$ cat src/rtl/load_store_unit_pkg.sv
// Shared constants for the memory-access stage: core state codes, funct3
// width codes, LSU FSM encoding and the store-lane helpers.
package load_store_unit_pkg;

    // Core FSM state codes; MEM_ACCESS is the only one this stage reacts to.
    localparam logic [2:0] CORE_FETCH     = 3'd0;
    localparam logic [2:0] CORE_DECODE    = 3'd1;
    localparam logic [2:0] CORE_EXECUTE   = 3'd2;
    localparam logic [2:0] MEM_ACCESS     = 3'd3;
    localparam logic [2:0] CORE_WRITEBACK = 3'd4;

    localparam logic [2:0] F3_B  = 3'b000;
    localparam logic [2:0] F3_H  = 3'b001;
    localparam logic [2:0] F3_W  = 3'b010;
    localparam logic [2:0] F3_BU = 3'b100;
    localparam logic [2:0] F3_HU = 3'b101;

    typedef enum logic [1:0] {
        LSU_IDLE = 2'd0,
        LSU_REQ  = 2'd1,
        LSU_WAIT = 2'd2,
        LSU_DONE = 2'd3
    } lsu_state_t;

    // Unsupported width codes are folded into the misaligned rejection.
    function automatic logic access_misaligned(input logic [2:0] funct3,
                                               input logic [1:0] addr_lo);
        case (funct3)
            F3_B, F3_BU: return 1'b0;
            F3_H, F3_HU: return addr_lo[0];
            F3_W:        return addr_lo != 2'b00;
            default:     return 1'b1;
        endcase
    endfunction

    function automatic logic [31:0] store_wdata(input logic [1:0] width,
                                                input logic [31:0] rs2);
        case (width)
            2'b00:   return {4{rs2[7:0]}};
            2'b01:   return {2{rs2[15:0]}};
            default: return rs2;
        endcase
    endfunction

    function automatic logic [3:0] store_strb(input logic [1:0] width,
                                              input logic [1:0] addr_lo);
        case (width)
            2'b00:   return 4'b0001 << addr_lo;
            2'b01:   return 4'b0011 << {addr_lo[1], 1'b0};
            default: return 4'b1111;
        endcase
    endfunction

endpackage

$ cat src/rtl/load_store_unit_load_extend.sv
// Combinational byte/halfword selection and sign/zero extension of a read
// word; kept standalone so atomics can reuse it.
module load_extend
    import load_store_unit_pkg::*;
(
    input  logic [2:0]  funct3,
    input  logic [1:0]  byte_off,
    input  logic [31:0] rdata,
    output logic [31:0] data
);

    logic [7:0]  sel_byte;
    logic [15:0] sel_half;

    always_comb begin
        sel_byte = 8'h00;
        case (byte_off)
            2'd0: sel_byte = rdata[7:0];
            2'd1: sel_byte = rdata[15:8];
            2'd2: sel_byte = rdata[23:16];
            2'd3: sel_byte = rdata[31:24];
            default: sel_byte = 8'h00;
        endcase
        sel_half = byte_off[1] ? rdata[31:16] : rdata[15:0];
    end

    always_comb begin
        data = rdata;
        case (funct3)
            F3_B:    data = {{24{sel_byte[7]}}, sel_byte};
            F3_BU:   data = {24'h000000, sel_byte};
            F3_H:    data = {{16{sel_half[15]}}, sel_half};
            F3_HU:   data = {16'h0000, sel_half};
            default: data = rdata;
        endcase
    end

endmodule

$ cat src/rtl/load_store_unit.sv
// Memory-access stage: one request/ready bus transaction per load or store,
// with misalignment rejection, timeout and extended load write-back data.
module load_store_unit
    import load_store_unit_pkg::*;
#(
    parameter int unsigned TIMEOUT_CYCLES = 255
) (
    input  logic        clk,
    input  logic        rst_n,
    input  logic [2:0]  state,
    input  logic        is_load,
    input  logic        is_store,
    input  logic [2:0]  funct3,
    input  logic [31:0] address,
    input  logic [31:0] rs2_val,
    output logic        mem_req,
    output logic        mem_we,
    output logic [31:0] mem_addr,
    output logic [31:0] mem_wdata,
    output logic [3:0]  mem_wstrb,
    input  logic        mem_ready,
    input  logic [31:0] mem_rdata,
    output logic [31:0] load_data,
    output logic        misaligned,
    output logic        bus_err,
    output logic        should_stall
);

    localparam logic [7:0] TIMEOUT_LIMIT = 8'(TIMEOUT_CYCLES);

    // Bus handshake: mem_req rises on the trigger edge and stays high, with
    // address/data/strobes stable, through REQ and WAIT. Only a mem_ready seen
    // in WAIT completes the transfer; mem_req drops on that same edge.
    lsu_state_t  fsm_state;
    lsu_state_t  fsm_next;
    logic [7:0]  wait_cnt;
    logic [2:0]  funct3_q;
    logic [1:0]  off_q;
    logic        trigger;
    logic        access_bad;
    logic        ready_hit;
    logic        timeout_hit;
    logic [31:0] ext_data;

    assign trigger      = (state == MEM_ACCESS) && (is_load || is_store);
    assign access_bad   = access_misaligned(funct3, address[1:0]);
    assign should_stall = trigger && (fsm_state != LSU_DONE);
    assign ready_hit    = (fsm_state == LSU_WAIT) && mem_ready;
    // A ready arriving in the final WAIT cycle wins over the timeout.
    assign timeout_hit  = (fsm_state == LSU_WAIT) && !mem_ready
                          && ((wait_cnt + 8'd1) >= TIMEOUT_LIMIT);

    load_extend u_load_extend (
        .funct3   (funct3_q),
        .byte_off (off_q),
        .rdata    (mem_rdata),
        .data     (ext_data)
    );

    always_ff @(posedge clk or negedge rst_n) begin
        if (!rst_n) begin
            fsm_state <= LSU_IDLE;
        end else begin
            fsm_state <= fsm_next;
        end
    end

    always_comb begin
        fsm_next = fsm_state;
        case (fsm_state)
            LSU_IDLE: begin
                if (trigger) begin
                    fsm_next = access_bad ? LSU_DONE : LSU_REQ;
                end
            end
            LSU_REQ:  fsm_next = LSU_WAIT;
            LSU_WAIT: begin
                if (ready_hit || timeout_hit) begin
                    fsm_next = LSU_DONE;
                end
            end
            LSU_DONE: begin
                if (state != MEM_ACCESS) begin
                    fsm_next = LSU_IDLE;
                end
            end
            default:  fsm_next = LSU_IDLE;
        endcase
    end

    always_ff @(posedge clk or negedge rst_n) begin
        if (!rst_n) begin
            mem_req    <= 1'b0;
            mem_we     <= 1'b0;
            mem_addr   <= 32'h0;
            mem_wdata  <= 32'h0;
            mem_wstrb  <= 4'h0;
            load_data  <= 32'h0;
            misaligned <= 1'b0;
            bus_err    <= 1'b0;
            wait_cnt   <= 8'h0;
            funct3_q   <= 3'b000;
            off_q      <= 2'b00;
        end else begin
            case (fsm_state)
                LSU_IDLE: begin
                    if (trigger) begin
                        misaligned <= access_bad;
                        bus_err    <= 1'b0;
                        if (!access_bad) begin
                            mem_req   <= 1'b1;
                            mem_we    <= is_store;
                            mem_addr  <= {address[31:2], 2'b00};
                            mem_wdata <= store_wdata(funct3[1:0], rs2_val);
                            mem_wstrb <= is_store ? store_strb(funct3[1:0], address[1:0])
                                                  : 4'b0000;
                            funct3_q  <= funct3;
                            off_q     <= address[1:0];
                            wait_cnt  <= 8'h0;
                        end
                    end
                end
                LSU_WAIT: begin
                    if (ready_hit) begin
                        mem_req <= 1'b0;
                        // Stores leave the previous write-back value in place.
                        if (!mem_we) begin
                            load_data <= ext_data;
                        end
                    end else if (timeout_hit) begin
                        mem_req   <= 1'b0;
                        bus_err   <= 1'b1;
                        load_data <= 32'h0;
                    end else begin
                        wait_cnt <= wait_cnt + 8'd1;
                    end
                end
                default: begin
                end
            endcase
        end
    end

endmodule

$ cat config.mk
export PLATFORM = asap7
export DESIGN_NAME = load_store_unit
export DESIGN_NICKNAME = d
export VERILOG_FILES = /design/src/rtl/load_store_unit_pkg.sv /design/src/rtl/load_store_unit_load_extend.sv /design/src/rtl/load_store_unit.sv
export SDC_FILE = /design/constraint.sdc
export NUM_CORES = 1
export LEC_CHECK = 0
export BUFFER_PORTS_ARGS = -buffer_cell BUFx2_ASAP7_75t_R
export CAP_MARGIN = 0
export CORE_MARGIN = 1
export CORE_UTILIZATION = 53
export CORNER = BC
export CTS_CLUSTER_DIAMETER = 50
export CTS_CLUSTER_SIZE = 25
export DETAILED_ROUTE_END_ITERATION = 16
export GPL_TIMING_DRIVEN = 0
export PLACE_DENSITY_LB_ADDON = 0.12
export REMOVE_ABC_BUFFERS = 1
export SLEW_MARGIN = 15
export SYNTH_ARGS = -nofsm -noshare
export SYNTH_HDL_FRONTEND = slang
export SYNTH_SLANG_ARGS = --single-unit
$ cat constraint.sdc
# times in ps, capacitances in fF
create_clock -name clk -period 280 [get_ports clk]
set_input_delay 14 -clock clk [delete_from_list [all_inputs] [get_ports clk]]
set_output_delay 14 -clock clk [all_outputs]
set_load 0.5 [all_outputs]
---- Yosys cells after proc, flatten, opt, wreduce, memory -nomap -nowiden ----
Index checks and enable logic that the tools add are counted.
word-level totals
  bits in registers ....................... 117
  input port bits ......................... 107
  output and inout port bits .............. 105
  word-level logic and storage cells ...... 97
cells by class
  add/subtract/negate cells ............... 1
  $lt $le $gt $ge ......................... 1
  equality and inequality tests ........... 26
  shift operators ......................... 2
  multiplexer cells ....................... 29
  bitwise operators ....................... 1
  reduce and logical (&&, ||, !) cells .... 25
operator list
  kind                                                       number
  case mux 32 bit (4 select lines)                           1
  2-to-1 mux 32 bit                                          3
  case mux 32 bit (2 select lines)                           1
  2-to-1 mux 8 bit                                           4
  case mux 8 bit (4 select lines)                            1
  2-to-1 mux 16 bit                                          1
  != test 2 bit (second input constant)                      8
  case mux 8 bit (2 select lines)                            1
  equality test 3 bit (second input constant)                4
  AND reduction 3 bit                                        3
  adder 8 x 1 -> 8 bit (second input constant)               1
  equality test 2 bit (second input constant)                4
  greater-or-equal comparator 8 bit (second input constant)  1
  2-to-1 mux 2 bit                                           4
  case mux 2 bit (4 select lines)                            1
  case mux 4 bit (2 select lines)                            1
  AND reduction 4 bit                                        2
  2-to-1 mux 1 bit                                           7
  equality test 2 x 1 -> 1 bit (second input constant)       3
  equality test 3 x 1 -> 1 bit (second input constant)       2
  equality test 3 x 2 -> 1 bit (second input constant)       2
  zero test 2 bit                                            3
  zero test 3 bit                                            2
  nonzero test 2 bit                                         3
  15 further kinds                                           22

---- Logic depth before layout (Yosys ltp) ----
  depth in word-level cells ............... 6
  depth in mapped cells ................... 8
  mapped depth without buffers ............ 5

---- Modules after synthesis ----
From an unflattened synthesis, not the netlist that was laid out.
unflattened totals
  cells, all modules ...................... 674
  area total of the unflattened synthesis .. 93.458 µm²
modules (own cells, without submodules)
  module           times used  cells an instance  area each (µm²)  sequential area each (µm²)
  load_store_unit  1           583                82.712           44.352
  load_extend      1           91                 10.745           0.000

---- Worst setup path after synthesis ----
OpenSTA, ideal clock, no wires.
  path kind ............................... reg-to-reg
  start point ............................. register wait_cnt[6]
  end point ............................... register wait_cnt[3]
  library setup time ...................... 14.8 ps
  arrival ................................. 196.6 ps
  data required time ...................... 265.2 ps
  slack ................................... 68.6 ps
  cell stages (with the launch flop) ...... 6
  path buffers ............................ 0
  clock period less this slack ............ 211.4 ps
  cell sequence ........................... DFFASRHQNx1 -> OR4x1 -> OR5x2 -> NAND3x2 -> AO32x1 -> AO32x2
on the way
  cells in the longest elaborated chain, start to end .. 5
RTL lines
  what                               line                    text
  start, declared                    load_store_unit.sv:36   logic [7:0] wait_cnt;
  start signal, assigned             load_store_unit.sv:135  wait_cnt <= wait_cnt + 8'd1;
  adder 8 x 1 -> 8 bit               load_store_unit.sv:51   && ((wait_cnt + 8'd1) >= TIMEOUT_LIMIT);
  greater-or-equal comparator 8 bit  load_store_unit.sv:51
  logical AND 1 bit                  load_store_unit.sv:51
  != test 2 bit (no line)            -
  AND reduction 5 bit (no line)      -
Every way passes these cells.
A chain may end at the register's enable or synchronous reset.

---- Final worst setup path ----
  start point ............................. register fsm_state[1]
  end point ............................... register mem_wdata[31]
on the way
  cells in the longest elaborated chain, start to end .. 2
RTL lines
  what                           line                    text
  start, declared                load_store_unit.sv:34   lsu_state_t fsm_state;
  start signal, assigned         load_store_unit.sv:64   fsm_state <= fsm_next;
  zero test 2 bit                load_store_unit.sv:105  case (fsm_state)
  AND reduction 3 bit (no line)  -
  end signal, assigned           load_store_unit.sv:114  mem_wdata <= store_wdata(funct3[1:0], rs2_val);
  end, declared                  load_store_unit.sv:19   output logic [31:0] mem_wdata,
Every way passes these cells.

==> summary.md <==
| Metric | Value |
|---|---|
| Gpl congestion | approximately 0.59 |
| Simple-Gate Fraction of Synth Area | 13.0% |
| Hold Crit Class | input pin to flop |
| M2 wire length | 813 um |
| Status | complete, no violations |
| Post-synthesis adder-cell area fraction | 0% |
| # IOs | ~210 |
| Core box area | 171 sq um |
| Routed vias/inst | 6.85 |
| Final Routed Wirelength | approximately 2.8 mm |
| Vias | approximately 9100 |
| Vias in the first global route | 8461 |
| Post-synthesis cell area | 92.5 sq um |
| Crit Path Class | flop to flop |
| Final min period | 263 ps |
| Slew Limit Headroom | 43.2% |
| CTS tree | built |
| Number of max-cap violations | 0 |
| Global-route wire length before repair | around 4.2 mm |
| Fin nets | 1323 |
| Overflow after GRT | 0 |
| Gr usage total | between 10% and 20% |
| Die ar. | 231 sq um |
| Dpl hpwl | 1.55 mm |
| Total inserted antenna cells | 0 |
| Skew-Pair Late Insertion Delay | 61 ps |
| Clock skew | 3.37 ps |
| Sink Count | 117 |
| Slew Limit Fails | 0 |
| DRT antenna net count | 0 |
| WL M4 | 416 um |
| Ys async rst share | 100% |
| Most frequent cells in the layout | BUFx2, INVx1, DFFASRHQNx1, TIEHIx1, AO21x1 |
| Longest Clk Path Bufs | 2 |
| M3 wire length | 1.43 mm |
| Die height | 15.2 um |
| Req. time, crit path | 324 ps |
| Yosys reg bits | 117 |
| Crit-path max cell delay | roughly 57 ps |
| Die W | 15.2 um |
| Slowest cell on the critical path | DFFASRHQNx1 |
| Area grow syn2layout | 48.0% |
| Post-synthesis sequential area ratio | between 40% and 50% |
| # fillers | 778 |
| IO Port Bufs | 209 |
| CTS Buf Count | 17 |
| Setup violations, final | 0 |
| H-tree levels | 4 |
| Worst-path cell chain | AND2x2, AND5x2, AND2x4, OA211x2, BUFx2, AOI21x1 |
| Post-synthesis compound-gate area fraction | 28.6% |
| Unrepaired setup endpoints after global routing | false |
| Worst Path Buf+Inv | 1 |
| Final Instance Area | 137 sq um |
| Hold Slack | 1.54 ps |
| Most common cell after layout, fill and taps aside | BUFx2 |
| First-pass DRT Iterations | 5 |
| FMAX | 3.80 GHz |
| Yosys cell types | 40 |
| Effective utilization at floorplan | 54.1% |
| CTS clk-pin slew, worst paths | 13 ps |
| Largest family of logic cells by synthesized area | compound AO/OA/AOI/OAI gates |
| Drt wl/cell | 2.09 um |
| Placed instance area | approximately 110 sq um |
| PwrDens | 23600 nW/um^2 |
| Ratio of cells with drive above 1 in the final layout | 49.4% |
| Starting DRT DRC Count | roughly 350 |
| Root buf cell | BUFx4 |
| Synth Instances | 661 |
| Final period utilization | 94.0% |
| Worst Setup End Kind | flop |
| Yosys warning total | 1 |
| Delay-heaviest family, CP | simple AND/OR/NAND/NOR gates |
| Crit Path Max Fanout | 32 |
| DRC violations left | 0 |
| Leakage power | slightly above 70 nW |
| Max Used Layer | M5 |
| Actual slew at the worst max-slew pin | 182 ps |
| Peak VDD IR | 6740 uV |
| Post-synthesis xor/xnor area fraction | 0% |
| Final core occ | 80.1% |
| Final Hold Vio Count | 0 |
| FP Rows | 48 |
| Syn_area_per_cell | roughly 0.14 sq um |
| Largest net degree at the start of global routing | 54 |
| CP Launch Type | flop |
| Worst EP arrival | 307 ps |
| Main synth FF type | DFFASRHQNx1 |
## state kept, by name, summed over array words and instances (netlist names)
register,cells
bus_err,1
fsm_state,2
funct3_q,3
load_data,32
mem_addr,30
mem_req,1
mem_wdata,32
mem_we,1
mem_wstrb,4
misaligned,1
off_q,2
wait_cnt,8
## worst register-to-register path, stage delays in order (launching register included)
cell and delay, ps:
DFFASRHQNx1 57, AND2x2 28, AND5x2 42, AND2x4 50, OA211x2 47, BUFx2 15, AOI21x1 9
## kinds of logic after synthesis
family / after synthesis
compound gates: 241
buf+inv: 175
simple gates: 126
flops: 117
other cells: 2
## power by group
part / switching (W) / internal, W / total, W / leakage (nW)
clock: 0.000320 / 0.000375 / 0.000695 / 4.35
combinational: 0.000643 / 0.000723 / 0.00137 / 53.4
sequential: 0.000179 / 0.000984 / 0.00116 / 13.2
## synth_stat cells (2+ instances only)
| cell | instances | area [sq um] |
|---|---|---|
| INVx1 | 126 | 5.51 |
| DFFASRHQNx1 | 117 | 44.4 |
| AO21x1 | 83 | 7.26 |
| AND3x1 | 48 | 4.20 |
| NAND2x1 | 40 | 3.50 |
| BUFx2 | 37 | 2.70 |
| OA21x2 | 34 | 3.47 |
| OA211x2 | 30 | 3.50 |
| AOI21x1 | 29 | 3.38 |
| AO32x1 | 18 | 2.10 |
| AO22x1 | 15 | 1.97 |
| AND2x2 | 14 | 1.22 |
| OA22x2 | 14 | 2.04 |
| AO221x1 | 8 | 1.17 |
| BUFx3 | 8 | 0.700 |
| OAI21x1 | 4 | 0.467 |
| NOR2x1 | 3 | 0.262 |
| OR3x1 | 3 | 0.262 |
| OR4x1 | 3 | 0.306 |
| AND4x1 | 2 | 0.204 |
| AND5x2 | 2 | 0.583 |
| AO211x2 | 2 | 0.467 |
| BUFx6f | 2 | 0.292 |
| OR2x2 | 2 | 0.175 |
| OR2x4 | 2 | 0.233 |
## stage by stage
step | power (W) | setup TNS, ps | cells | setup WS, ps
2_1_floorplan | 0.00193 | -1482 | 729 | -50.8
3_5_place_dp | 0.00239 | -10703 | 1036 | -149
4_1_cts | 0.00318 | 0 | 1295 | 10.2
3_3_place_gp | 0.00237 | -10431 | 1034 | -146
5_1_grt | 0.00332 | 0 | 1325 | 14.7
6_report | 0.00322 | 0 | 1325 | 16.7
## path summary, 6_finish.rpt
path / startpoint / endpoint / slack [ps] / depth (start not counted)
max in group asynchronous: rst_n / mem_wdata[8]$_DFFE_PN0P_ / 226 / 7
min in group asynchronous: rst_n / load_data[1]$_DFFE_PN0P_ / 7 / 6
hold reg to reg: mem_req$_DFFE_PN0P_ / mem_req$_DFFE_PN0P_ / 39 / 1
setup reg to reg: fsm_state[1]$_DFFE_PN0P_ / mem_wdata[31]$_DFFE_PN0P_ / 17 / 6
setup / recovery: fsm_state[1]$_DFFE_PN0P_ / mem_wdata[31]$_DFFE_PN0P_ / 17 / 6
hold / removal: rs2_val[18] / mem_wdata[18]$_DFFE_PN0P_ / 2 / 6
## final cells by class
type | instances | area (sq um) | area share (%)
clock buffers | 17 | 3.37 | 2.46
clock inverters | 15 | 1.88 | 1.37
inverters | 126 | 5.53 | 4.04
multi-input cells | 373 | 39.4 | 28.8
flip-flops and latches | 117 | 44.4 | 32.4
well taps | 96 | 2.80 | 2.05
tie cells | 119 | 5.21 | 3.80
repair buffers | 462 | 34.3 | 25.1
## routing by layer
metal	vias to the layer above	track usage, %
M7	-	0
M6	0	0
M5	0	4.49
M4	153	5.39
M3	901	31.2
M2	4773	29.5
M1	3253	-
## what timing repair did
item                       CTS  global route
hold endpoints to repair   193            35
hold buffers               217            27
setup endpoints to repair  113             8
setup buffers                4             3
gates cloned                 6             0
pin swaps                    3             0
gates resized for setup      5             2
Note: power is estimated with default switching activity, not from simulation.
